--- src/rtl/clk_enable_gen_if.sv ---
// Control/status bundle for clk_enable_gen: increment load path, enables, ready.
// The pause signal exists only when CLKEN_PAUSE_EN is defined.
interface clk_enable_gen_if #(
  parameter int NCH   = 3,
  parameter int ACC_W = 24
);
  logic [NCH*ACC_W-1:0] inc;
  logic                 load;
  logic [NCH-1:0]       ce;
  logic                 ready;
`ifdef CLKEN_PAUSE_EN
  logic                 pause;
`endif

  modport master (
`ifdef CLKEN_PAUSE_EN
    output pause,
`endif
    output inc, load,
    input  ce, ready
  );

  modport slave (
`ifdef CLKEN_PAUSE_EN
    input  pause,
`endif
    input  inc, load,
    output ce, ready
  );
endinterface

--- src/rtl/clk_enable_gen.sv ---
// Multi-channel fractional clock-enable generator gated on a debounced PLL lock.
// Optional feature macro: CLKEN_PAUSE_EN (adds bus.pause to freeze all accumulators).
module clk_enable_gen #(
  parameter int                   NCH       = 3,
  parameter int                   ACC_W     = 24,
  parameter int                   LOCK_WAIT = 1024,
  parameter logic [NCH*ACC_W-1:0] INC_INIT  = '0
) (
  input  logic            clk,
  input  logic            resetn,
  input  logic            pll_lock,
  clk_enable_gen_if.slave bus
);

  localparam int               CNT_W    = (LOCK_WAIT > 1) ? $clog2(LOCK_WAIT) : 1;
  localparam logic [CNT_W-1:0] CNT_LAST = CNT_W'(LOCK_WAIT - 1);

  typedef enum logic [1:0] {WAIT_LOCK, HOLD, RUN} state_t;

  state_t                      state, state_n;
  logic [CNT_W-1:0]            cnt, cnt_n;
  logic                        lock_meta, lock_s;
  logic                        ready_q;
  logic                        run, stall;
  logic [NCH-1:0][ACC_W-1:0]   inc_reg;
  logic [NCH-1:0][ACC_W-1:0]   acc;
  logic [NCH-1:0]              ce_q;

  // pll_lock is asynchronous to clk
  always_ff @(posedge clk) begin
    if (!resetn) begin
      lock_meta <= 1'b0;
      lock_s    <= 1'b0;
    end else begin
      lock_meta <= pll_lock;
      lock_s    <= lock_meta;
    end
  end

  always_ff @(posedge clk) begin
    if (!resetn) begin
      state   <= WAIT_LOCK;
      cnt     <= '0;
      ready_q <= 1'b0;
    end else begin
      state   <= state_n;
      cnt     <= cnt_n;
      ready_q <= (state_n == RUN);
    end
  end

  always_comb begin
    state_n = state;
    cnt_n   = cnt;
    case (state)
      WAIT_LOCK: begin
        cnt_n = '0;
        if (lock_s) state_n = HOLD;
      end
      HOLD: begin
        if (!lock_s) begin
          state_n = WAIT_LOCK;
          cnt_n   = '0;
        end else if (cnt == CNT_LAST) begin
          state_n = RUN;
          cnt_n   = '0;
        end else begin
          cnt_n = cnt + 1'b1;
        end
      end
      RUN: begin
        cnt_n = '0;
        if (!lock_s) state_n = WAIT_LOCK;
      end
      default: begin
        state_n = WAIT_LOCK;
        cnt_n   = '0;
      end
    endcase
  end

  // Adds only while staying in RUN, so ce/acc clear on the edge that leaves RUN.
  assign run = (state == RUN) && (state_n == RUN);

`ifdef CLKEN_PAUSE_EN
  assign stall = bus.pause;
`else
  assign stall = 1'b0;
`endif

  always_ff @(posedge clk) begin
    if (!resetn)       inc_reg <= INC_INIT;
    else if (bus.load) inc_reg <= bus.inc;
  end

  for (genvar k = 0; k < NCH; k++) begin : g_lane
    logic [ACC_W:0] sum;
    assign sum = {1'b0, acc[k]} + {1'b0, inc_reg[k]};

    always_ff @(posedge clk) begin
      if (!resetn || !run) begin
        acc[k]  <= '0;
        ce_q[k] <= 1'b0;
      end else if (stall) begin
        ce_q[k] <= 1'b0;
      end else begin
        acc[k]  <= sum[ACC_W-1:0];
        ce_q[k] <= sum[ACC_W];
      end
    end
  end

  assign bus.ce    = ce_q;
  assign bus.ready = ready_q;

endmodule

--- src/flat_wrapper.sv ---
// flat-port wrapper written by rule: the top's interface ports become plain ports
module clk_enable_gen_flat 
#(
  parameter int                   NCH       = 3,
  parameter int                   ACC_W     = 24,
  parameter int                   LOCK_WAIT = 1024,
  parameter logic [NCH*ACC_W-1:0] INC_INIT  = '0
)
  (clk, resetn, pll_lock, bus_inc, bus_load, bus_ce, bus_ready);
  clk_enable_gen_if #(.NCH(NCH), .ACC_W(ACC_W)) bus_i ();
  input  logic clk;
  input  logic resetn;
  input  logic pll_lock;
  input wire logic [$bits(bus_i.inc)-1:0] bus_inc;
  input wire logic [$bits(bus_i.load)-1:0] bus_load;
  output wire logic [$bits(bus_i.ce)-1:0] bus_ce;
  output wire logic [$bits(bus_i.ready)-1:0] bus_ready;
  assign bus_i.inc = bus_inc;
  assign bus_i.load = bus_load;
  assign bus_ce = bus_i.ce;
  assign bus_ready = bus_i.ready;
  clk_enable_gen #(.NCH(NCH), .ACC_W(ACC_W), .LOCK_WAIT(LOCK_WAIT), .INC_INIT(INC_INIT)) u_core (.clk(clk), .resetn(resetn), .pll_lock(pll_lock), .bus(bus_i));
endmodule
--- config.mk ---
export PLATFORM = asap7
export DESIGN_NAME = clk_enable_gen_flat
export DESIGN_NICKNAME = d
export VERILOG_FILES = /design/src/rtl/clk_enable_gen_if.sv /design/src/rtl/clk_enable_gen.sv /design/src/flat_wrapper.sv
export SDC_FILE = /design/constraint.sdc
export NUM_CORES = 1
export LEC_CHECK = 0
export BUFFER_PORTS_ARGS = -buffer_cell BUFx4_ASAP7_75t_R
export CAP_MARGIN = 20
export CORE_MARGIN = 1
export CORE_UTILIZATION = 30
export CORNER = BC
export DETAILED_ROUTE_END_ITERATION = 8
export SYNTH_ARGS = -nofsm -noshare
export SYNTH_HDL_FRONTEND = slang
export SYNTH_SLANG_ARGS = --single-unit
export TNS_END_PERCENT = 10
--- constraint.sdc ---
# times in ps, capacitances in fF
create_clock -name clk -period 640 [get_ports clk]
set_clock_uncertainty 20 [all_clocks]
set_input_delay 64 -clock clk [delete_from_list [all_inputs] [get_ports clk]]
set_output_delay 64 -clock clk [all_outputs]
set_load 5 [all_outputs]
==> summary.md, run 1 <==
| Metric | Value |
|---|---|
| Ys async rst share | `0%` |
| Routed length on M2 | `1190 um` |
| Starting Density | `30.5%` |
| Reg2Reg Depth | `9` |
| Die Width | `24.2 um` |
| Synth top area share | `31.8%` |
| Pre-antenna DRT Iters | `4` |
| Crit Path Max Fanout | `74` |
| WL final | `2720 um` |
| Fin cells | `1,298` |
| Period utilisation layout | `45.3%` |
| TritonCTS clock tree | `done` |
| Syn Area/Cell | `0.139 um^2` |
| Worst R2R End | `u_core.bus.ce[0]` |
| Layout Nets | `about 1,200` |
| CP arrival | `approximately 320 ps` |
| Final ANT Viol Nets | `0` |
| Slew HR | `roughly half` |
| Mapped Cells | `1,065` |
| Final min period | `290 ps` |
| Count of final setup violators | `0` |
| Root buffer cell | `BUFx8` |
| Final Core Density | `34.1%` |
| Global route total overflow | `0` |
| Power Dens Cells | `around 6100 nW/um^2` |
| Fin Setup TNS | `0 ps` |
| Hold WC Path Type | `in2reg` |
| Critical path type | `in2reg` |
| Area contributors post-synth | `DFFHQNx1 32%, NAND2x1 7.9%, XNOR2x2 7.6%` |
| CTS Buf Count | `17` |
| Final Hold Fails | `0` |
| Launch point of the worst path | `resetn` |
| Dominant cell type by area after synthesis | `DFFHQNx1` |
| Maximum VDD drop | `2.23 mV` |
| Drt initial violations | `195` |
| Most frequent cells after synthesis | `161 x DFFHQNx1, 133 x NAND2x1, 93 x OA211x2` |
| Site row count | `81` |
| Largest net degree at the start of global routing | `75` |
| Max Root-Sink Buffers | `2` |
| Clk Latency, worst-skew pair | `about 63 ps` |
| Buffers added on ports | `between 70 and 80` |
| DP HPWL | `2040 um` |
| Crit path capture type | `register` |
| Measured slew at the worst slew-check pin | `~160 ps` |
| Core area | `484 um^2` |
| Outcome | `completed` |
| Max_cap viols | `0` |
| #FFs+latches synth | `161` |
| Placed cells | `1,264` |
| Ports | `80` |
| Wire length on M4 | `128 um` |
| Max frequency | `around 3.4 GHz` |
| Synthesis-to-layout area growth | `11.7%` |
| Worst reg2reg setup slack | `approximately 350 ps` |
| # H-tree levels | `4` |
| Remaining DRCs | `0` |
| Netlist cell types | `between 40 and 50` |
| FF-to-FF Start | `u_core.inc_reg[0]` |
| Sequential fraction of the synthesis area | `roughly a third` |
| Yosys warning total | `1` |
| WP data required | `667 ps` |
| GRT Util Overall | `between 5 and 6%` |
| Total number of vias | `about 9,400` |
| Vias in the first global route | `8,886` |
| GPL Wtd Cong | `approximately 0.54` |
| Routed M3 length | `1300 um` |
| Cell area after synthesis | `about 150 um^2` |
| Fraction of layout cells with a size suffix above 1 | `53.7%` |
| Type of origin of the critical path | `primary input` |
| # diodes | `0` |
| Hold path depth | `2` |
| Count leader, synth | `DFFHQNx1` |
| Unrepaired setup endpoints after global routing | `no` |
| Die area | `585 um^2` |
| DR WL/cell | `2.09 um` |
| Clock-pin slew on the worst setup and hold paths | `11 ps` |
| Top FF cell, synth | `DFFHQNx1` |
| Leakage | `117 nW` |
| Syn nets | `approximately 1,100` |
| DR vias/cell | `~7.3` |
| TritonCTS sink count | `~160` |
| Worst setup path endpoint | `u_core.acc[51]` |
| First-pass GRT wire length | `4350 um` |
| Die Ht | `24.2 um` |
| Max Transition Viols Final | `0` |
| # Post-CTS Setup Buffers | `0` |
[through the flow]
step                total power [mW]  setup WS, ps  area (um^2)  hold WS [ps]
floorplan                      0.518           376          148          12.6
global route                    1.04           336          165          1.90
detailed placement             0.540           260          157          13.6
CTS                             1.02           325          165          1.80
finish                          1.01           350          165          6.63
global placement               0.540           265          157          13.7
[cell usage in the layout (no fill, tap or decap), drive strengths merged]
cell type / instances
DFFHQN: 161
OA31: 2
OA21: 50
NAND2: 133
XOR2: 59
NOR3: 1
AOI221: 3
OR2: 56
OA211: 93
OA22: 15
AND5: 2
AO32: 1
OAI22: 3
AO221: 3
AND4: 8
OAI21: 19
BUF: 107
AOI21: 12
OA33: 1
INV: 36
AOI211: 6
OA221: 6
OR5: 3
AOI22: 1
FA: 3
AO21: 19
AND3: 27
OR3: 27
OA222: 4
AO211: 2
AO31: 2
NAND3: 2
NOR2: 27
OR4: 21
XNOR2: 89
MAJ: 52
AND2: 80
[cells by family (layout without fill, tap and decap cells)]
| kind of cell | after synthesis | count (layout) | synth area share, % |
|---|---|---|---|
| buffers and inverters | 72 | 143 | 3.15 |
| AOI/OAI and AO/OA | 242 | 242 | 20.2 |
| adders and majority gates | 55 | 55 | 5.04 |
| xor gates and xnor gates | 148 | 148 | 16.3 |
| and+or+nand+nor | 387 | 387 | 23.5 |
| DFF | 161 | 161 | 31.8 |
[worst max-delay path, stage by stage]
cell	delay, ps
BUFx4	38
INVx1	26
NOR2x1	19
AND3x1	65
BUFx12	41
BUFx3	28
AND3x1	22
[power breakdown]
| part | leakage (nW) | switching (mW) | internal [mW] |
|---|---|---|---|
| sequential | 26.2 | 0.0229 | 0.393 |
| clock | 7.12 | 0.179 | 0.299 |
| combinational | 83.9 | 0.0450 | 0.0683 |
| total | 117 | 0.247 | 0.760 |
[layer usage]
layer	vias to the layer above	part of all wire, %	GRT usage, %
M7	-	0	0
M6	0	0	0
M5	0	3.5	2.17
M4	73	4.7	1.75
M3	291	48	11.2
M2	5269	44	13.5
M1	3804	-	-
[worst min-delay path by stage]
stage / start / endpoint
CTS: bus_inc[19] / u_core.inc_reg[19]
finish: bus_inc[67] / u_core.inc_reg[67]
global placement: u_core.lock_meta / u_core.lock_s
global route: bus_inc[71] / u_core.inc_reg[71]
floorplan: u_core.lock_meta / u_core.lock_s
detailed placement: u_core.lock_meta / u_core.lock_s
[final cells by class]
type                       count  area (um^2)
clock buffer                  23         6.52
clock inverter                 9        0.816
fill                        2211          319
inverter                      27         1.21
multi-input combinational    832         96.0
sequential                   161         46.9
tap                          162         4.72
timing repair buffer          84         8.63
[repair_timing]
item | 4_1_cts | 5_1_grt
hold buffers | 1 | 0
gates resized for setup | 0 | 0
hold endpoints to repair | 1 | 0
No activity file was read; power rests on OpenSTA's default activity.
==> inputs of run 2 (changes only) <==
- ABC_AREA: unset -> 1
- clock period: 640 -> 230 ps (I/O delays scaled with it)
==> run 2 against run 1 <==
Sequential share of layout area fell by 7.4 points. Highest routed layer unchanged. Setup slack got worse by 350 ps. Critical path depth rose by 3. Largest cell class unchanged. Critical path type is now reg2reg. Core utilization increased by 3.5 points. Global-route usage rose by 0.97 points. First-iteration DRC count down 26%. Hold slack got worse by 3.2 ps. Final cell count up 59%.
==> summary.md, run 2 <==
| Metric | Value |
|---|---|
| Die area | `702 um^2 (+20%)` |
| Clock-pin slew on the worst setup and hold paths | `12 ps (about the same)` |
| Multi-input gate area | `119 um^2 (+24%)` |
| Placed cells | `1,736 (+37%)` |
| Most common cell after layout, fill and taps aside | `BUFx2` |
| Largest net degree at the start of global routing | `74 (-1.3%)` |
| WL final | `3830 um (+41%)` |
| Crit Path Max Fanout | `4 (-95%)` |
| Design area | `223 um^2 (+35%)` |
| Clk Latency, worst-skew pair | `63 ps (about the same)` |
| FF-to-FF Start | `u_core.inc_reg[24]` |
| Final ANT Viol Nets | `0 (unchanged)` |
| # H-tree levels | `4 (unchanged)` |
| Final Hold Fails | `0 (unchanged)` |
| Ys async rst share | `0% (unchanged)` |
| P_int | `2.24 mW (+190%)` |
| Max Transition Viols Final | `0 (unchanged)` |
| Fin Setup TNS | `0 ps (unchanged)` |
| NetSw | `0.778 mW (+210%)` |
| Worst reg2reg setup slack | `0.8 ps (-350 ps)` |
| Crit path capture type | `register` |
| WP data required | `256 ps (-411 ps)` |
| Reg2Reg Depth | `10 (+1)` |
| DR vias/cell | `6.41 (-12%)` |
| # diodes | `0 (unchanged)` |
| First-pass GRT wire length | `6100 um (+40%)` |
| Mapped Cells | `1,475 (+38%)` |
| Buffers added on ports | `79 (unchanged)` |
| Site row count | `90 (+11%)` |
| Root buffer cell | `BUFx8` |
| DR WL/cell | `1.86 um (-11%)` |
| Max_cap viols | `0 (unchanged)` |
| Die Width | `26.5 um (+9.6%)` |
| Fill count | `2,886 (+31%)` |
| CP arrival | `255 ps (-62 ps)` |
| Synthesis-to-layout area growth | `23.8%` |
| Syn nets | `1,554 (+36%)` |
| Fin cells | `2,061 (+59%)` |
| CTS Buf Count | `17 (unchanged)` |
| Launch point of the worst path | `u_core.inc_reg[24]` |
| Count of final setup violators | `0 (unchanged)` |
| Max Root-Sink Buffers | `2 (unchanged)` |
| Type of origin of the critical path | `register` |
| Cell area after synthesis | `180 um^2 (+22%)` |
| Synth top area share | `26.1% (-5.7 points)` |
| Maximum VDD drop | `7.87 mV (+250%)` |
| Unrepaired setup endpoints after global routing | `yes` |
| Area after DPL | `194 um^2 (+23%)` |
| Measured slew at the worst slew-check pin | `121 ps (-41.6 ps)` |
| Sequential share of power | `37.8% (-3.5 points)` |
| Most frequent cells after synthesis | `192 x NAND2x1, 174 x NOR2x1, 161 x AOI21x1, 161 x DFFHQNx1, 150 x INVx1` |
| Hold Crit Start | `bus_inc[4]` |
| Period utilisation layout | `99.6%` |
| GRT Util Overall | `6.79% (+0.97 points)` |
| TritonCTS sink count | `161 (unchanged)` |
| Hold path depth | `5 (+3)` |
| Area contributors post-synth | `DFFHQNx1 26%, AOI21x1 10%, NAND2x1 9.3%` |
| Pre-antenna DRT Iters | `2 (-2)` |
| Slew HR | `62.3% (+13 points)` |
| FF/Latch Area | `47.0 um^2 (+0.12%)` |
| Most frequent cells in the layout | `287 x BUFx2, 192 x NAND2x1, 173 x NOR2x1` |
| Syn Area/Cell | `0.122 um^2 (-12%)` |
| Fraction of layout cells with a size suffix above 1 | `45.1% (-8.6 points)` |
| WHS | `3.48 ps (-3.16 ps)` |
| Dominant cell type by area after synthesis | `DFFHQNx1` |
| Die Ht | `26.5 um (+9.6%)` |
| Sw Share | `25.8% (+1.2 points)` |
| Layout Nets | `1,947 (+62%)` |
| TritonCTS clock tree | `done` |
| Remaining DRCs | `0 (unchanged)` |
| Clock power share | `45.4% (-2.1 points)` |
| Sequential fraction of the synthesis area | `26.1% (-5.7 points)` |
| Count leader, synth | `NAND2x1` |
| DP HPWL | `2980 um (+46%)` |
| Power Dens Cells | `13,500 nW/um^2 (+120%)` |
| #FFs+latches synth | `161 (unchanged)` |
| Drt initial violations | `145 (-26%)` |
| GPL Wtd Cong | `0.566 (+5.4%)` |
| Final min period | `229 ps` |
| Critical path type | `reg2reg` |
| Ports | `80 (unchanged)` |
| Global route total overflow | `0 (unchanged)` |
| Leakage | `151 nW (+29%)` |
| Core area | `594 um^2 (+23%)` |
| Outcome | `completed` |
| Top FF cell, synth | `DFFHQNx1` |
| Vias in the first global route | `12,700 (+42%)` |
| Starting Density | `30.3% (-0.20 points)` |
| Netlist cell types | `32 (-29%)` |
| Hold WC Path Type | `in2reg` |
| Logic gate share of total power | `16.9% (+5.6 points)` |
| Max frequency | `4.36 GHz` |
| Total number of vias | `13,200 (+40%)` |
| Yosys warning total | `1 (unchanged)` |
[run 2: changes by cell type in the layout (fill, tap and decap cells not counted), sizes merged, moves of 42 or more]
cell,previous run,this run
INV,36,179
AND2,80,30
AOI21,12,161
NOR2,27,195
OR2,56,4
OAI21,19,105
XNOR2,89,47
BUF,107,463
NAND2,133,211
[run 2: area by class of cell]
type | instances | area share (%)
clock buffer | 23 | 3.02
tap | 180 | 2.35
multi-input combinational | 1078 | 53.5
inverter | 170 | 3.51
sequential | 161 | 21.1
clock inverter | 9 | 0.353
timing repair buffer | 440 | 16.1
[run 2: routing by layer]
| metal | global-route usage (%) | wire (um) |
|---|---|---|
| M5 | 1.94 | 83 |
| M6 | 0 | 0 |
| M7 | 0 | 0 |
| M3 | 13.5 | 1860 |
| M4 | 1.34 | 187 |
| M2 | 16.2 | 1700 |
[run 2: kinds of logic after synthesis]
logic type	share of synthesized area (%)
simple gates	26.6
compound gates	28.2
flops	26.1
buf+inv	7.68
xor+xnor	9.84
fa+ha+maj	1.58
[run 2: path summary, 6_finish.rpt]
| path | to |
|---|---|
| worst min-delay path | u_core.inc_reg[4] |
| worst max-delay path | u_core.acc[46] |
| worst min register to register | u_core.bus.ready |
| worst max register to register | u_core.acc[46] |
[run 2: what timing repair did]
action                                  CTS  global route
endpoints found under the setup margin    0            14
setup buffers                             0             7
resized for setup                         0             3
endpoints found under the hold margin    77             4
hold buffers                            282             4
[run 2: through the flow]
step | util (%) | worst slack (ps) | total power [mW]
2_1_floorplan | - | -9.52 | 1.49
3_5_place_dp | 32.6 | 3.15 | 1.57
5_1_grt | 37.5 | -8.39 | 3.11
4_1_cts | 37.3 | 1.74 | 3.04
6_report | 37.5 | 0.831 | 3.02
3_3_place_gp | 32.6 | 6.09 | 1.57
[run 2: power groups by stage]
stage,clock network (mW),logic (mW),registers [mW]
5_1_grt,1.43,0.532,1.14
3_5_place_dp,0,0.396,1.17
2_1_floorplan,0,0.343,1.15
3_3_place_gp,0,0.396,1.17
4_1_cts,1.39,0.509,1.14
6_report,1.37,0.509,1.14
[run 2: worst max-delay path: stages, from the launching register on]
cell and delay (ps):
DFFHQNx1 41, NOR2x1 16, FAx1 22, INVx1 13, NAND2x1 14, AOI21x1 19
AOI21x1 18, OAI21x1 17, AOI21x1 13, NAND2x1 8, AOI21x1 9
==> inputs of run 3 (changes only) <==
--- a/config.mk
+++ b/config.mk
@@ -14,2 +14,3 @@
 export DETAILED_ROUTE_END_ITERATION = 8
+export RECOVER_POWER = 100
 export SYNTH_ARGS = -nofsm -noshare
==> constraint.sdc (replaced) <==
# times in ps, capacitances in fF
create_clock -name clk -period 230 [get_ports clk]
set_clock_uncertainty 20 [all_clocks]
set_input_delay 11.5 -clock clk [delete_from_list [all_inputs] [get_ports clk]]
set_output_delay 11.5 -clock clk [all_outputs]
set_load 5 [all_outputs]
==> run 3 against run 2 <==
Non-clock buffer count rose by 79. Maximum frequency grew 0.53%. Die area did not move. Largest power group unchanged. Largest cell class unchanged. Combinational power rose by 6.7%. Sequential share of layout area is 0.44 points lower. Critical path type unchanged.
==> summary.md, run 3 (synthesis results as in run 2) <==
| Metric | Value |
|---|---|
| WP data required | `259 ps (+2 ps)` |
| Drt initial violations | `166 (+14%)` |
| Leakage | `153 nW (+1.3%)` |
| Die area | `702 um^2 (unchanged)` |
| Measured slew at the worst slew-check pin | `220 ps (+99.2 ps)` |
| WL final | `3960 um (+3.4%)` |
| Total Power | `3.00 mW (-0.79%)` |
| TritonCTS sink count | `161 (unchanged)` |
| Max Transition Viols Final | `0 (unchanged)` |
| Buffers added on ports | `79 (unchanged)` |
| Ports | `80 (unchanged)` |
| Clk Latency, worst-skew pair | `63 ps (about the same)` |
| Crit Path Max Fanout | `4 (unchanged)` |
| Count of final setup violators | `0 (unchanged)` |
| Vias in the first global route | `13,200 (+4.5%)` |
| CP arrival | `257 ps (about the same)` |
| Fill count | `2,992 (+3.7%)` |
| Critical path type | `reg2reg` |
| Die Width | `26.5 um (unchanged)` |
| Max Root-Sink Buffers | `2 (unchanged)` |
| CTS Buf Count | `17 (unchanged)` |
| Maximum VDD drop | `6.83 mV (-13%)` |
| Outcome | `completed` |
| GRT Util Overall | `7.11% (+0.32 points)` |
| Final ANT Viol Nets | `0 (unchanged)` |
| Fraction of layout cells with a size suffix above 1 | `47.0% (+1.9 points)` |
| Slew HR | `31.3% (-31 points)` |
| Final Core Density | `38.3% (+0.79 points)` |
| Remaining DRCs | `0 (unchanged)` |
| GPL Wtd Cong | `0.567 (about the same)` |
| Final min period | `228 ps (-1.20 ps)` |
| Max frequency | `4.39 GHz (+0.53%)` |
| Layout Nets | `2,026 (+4.1%)` |
| Period utilisation layout | `99.1% (-0.52 points)` |
| Largest net degree at the start of global routing | `74 (unchanged)` |
| Final Hold Fails | `0 (unchanged)` |
| Root buffer cell | `BUFx8` |
| DR WL/cell | `1.85 um (-0.45%)` |
| Unrepaired setup endpoints after global routing | `yes` |
| TritonCTS clock tree | `done` |
| Site row count | `90 (unchanged)` |
| Synthesis-to-layout area growth | `26.4%` |
| Launch point of the worst path | `u_core.acc[48]` |
| # H-tree levels | `4 (unchanged)` |
| Largest stage delay, worst path | `41 ps (about the same)` |
| Starting Density | `30.3% (unchanged)` |
| Hold WC Path Type | `in2reg` |
| Power Dens Cells | `13,200 nW/um^2 (-2.8%)` |
| CP cell instances | `NOR2x1, FAx1, INVx1, NAND2x1, OAI21x1, NAND3x1, INVx1, OAI21x1, NAND3x1, AOI21x1` |
| DR vias/cell | `6.34 (-1.1%)` |
| Clock-pin slew on the worst setup and hold paths | `11 ps (about the same)` |
| Type of origin of the critical path | `register` |
| Total number of vias | `13,600 (+2.7%)` |
| Most frequent cells in the layout | `378 x BUFx2, 193 x NAND2x1, 174 x NOR2x1` |
| Crit path capture type | `register` |
| DP HPWL | `2990 um (+0.51%)` |
| Fin Setup TNS | `0 ps (unchanged)` |
| First-pass GRT wire length | `6390 um (+4.7%)` |
| FF-to-FF Start | `u_core.acc[48]` |
| Core area | `594 um^2 (unchanged)` |
| Critical path's slowest cell | `DFFHQNx1` |
| Hold Crit Start | `bus_load` |
| Pre-antenna DRT Iters | `3 (+1)` |
| Most common cell after layout, fill and taps aside | `BUFx2` |
| Global route total overflow | `0 (unchanged)` |
| Die Ht | `26.5 um (unchanged)` |
| Max_cap viols | `0 (unchanged)` |
| # diodes | `0 (unchanged)` |
==> run 3: cell types whose count changed in the layout (fill, tap and decap cells not counted), moves of 2 or more <==
cell    change
BUFx6f      -4
INVx1       +2
BUFx2      +91
BUFx3       -7
INVx2       -2
==> run 3: worst paths after layout <==
check	endpoint	slack, ps	depth (start not counted)
max	u_core.acc[68]	2	10
min	u_core.inc_reg[66]	4	5
max reg2reg	u_core.acc[68]	2	10
min reg2reg	u_core.bus.ready	21	1
==> run 3: worst max-delay path: cells and delay by family, from the launching register on <==
kind | cells | cell delay (ps)
adder cells (fa/ha/maj) | 1 | 24
flip-flops | 1 | 41
AO/OA/AOI/OAI | 3 | 39
AND/OR/NAND/NOR | 4 | 63
buffers and inverters | 2 | 28
==> run 3: metrics by stage <==
step	area (um^2)	hold WS (ps)	instances	setup slack (ps)
6_report	228	3.62	2140	2.03
5_1_grt	228	0.679	2140	-8.47
4_1_cts	227	-11.6	2122	-0.645
3_5_place_dp	194	11.1	1735	1.63
3_3_place_gp	194	11.2	1735	5.53
2_1_floorplan	180	-6.35	1475	-9.52
==> run 3: power breakdown <==
part / switching, mW / internal, mW / total, mW
combinational: 0.227 / 0.315 / 0.543
sequential: 0.0476 / 1.09 / 1.14
clock: 0.512 / 0.801 / 1.31
total: 0.787 / 2.21 / 3.00
==> run 3: per-layer routing <==
layer  routed length [um]  GRT usage, %  part of all wire [%]
M3                   1930          14.2                    49
M7                      0             0                     0
M6                      0             0                     0
M2                   1740          16.8                    44
M4                    209          1.77                   5.3
M5                     79          1.78                   2.0
==> run 3: cell type report <==
type	count	area (um^2)	share of cell area [%]
repair buffers	519	41.4	18.2
flip-flops and latches	161	47.0	20.6
clock buffers	22	6.24	2.74
multi-input cells	1078	119	52.3
clock inverters	10	0.889	0.391
inverters	170	7.79	3.42
well taps	180	5.25	2.31
==> run 3: what timing repair did <==
| item | CTS | global route |
|---|---|---|
| endpoints found under the setup margin | 1 | 10 |
| endpoints found under the hold margin | 86 | 16 |
| gates resized for setup | 0 | 1 |
| setup buffers | 1 | 1 |
| hold buffers | 354 | 17 |
| pin swaps | 1 | 4 |
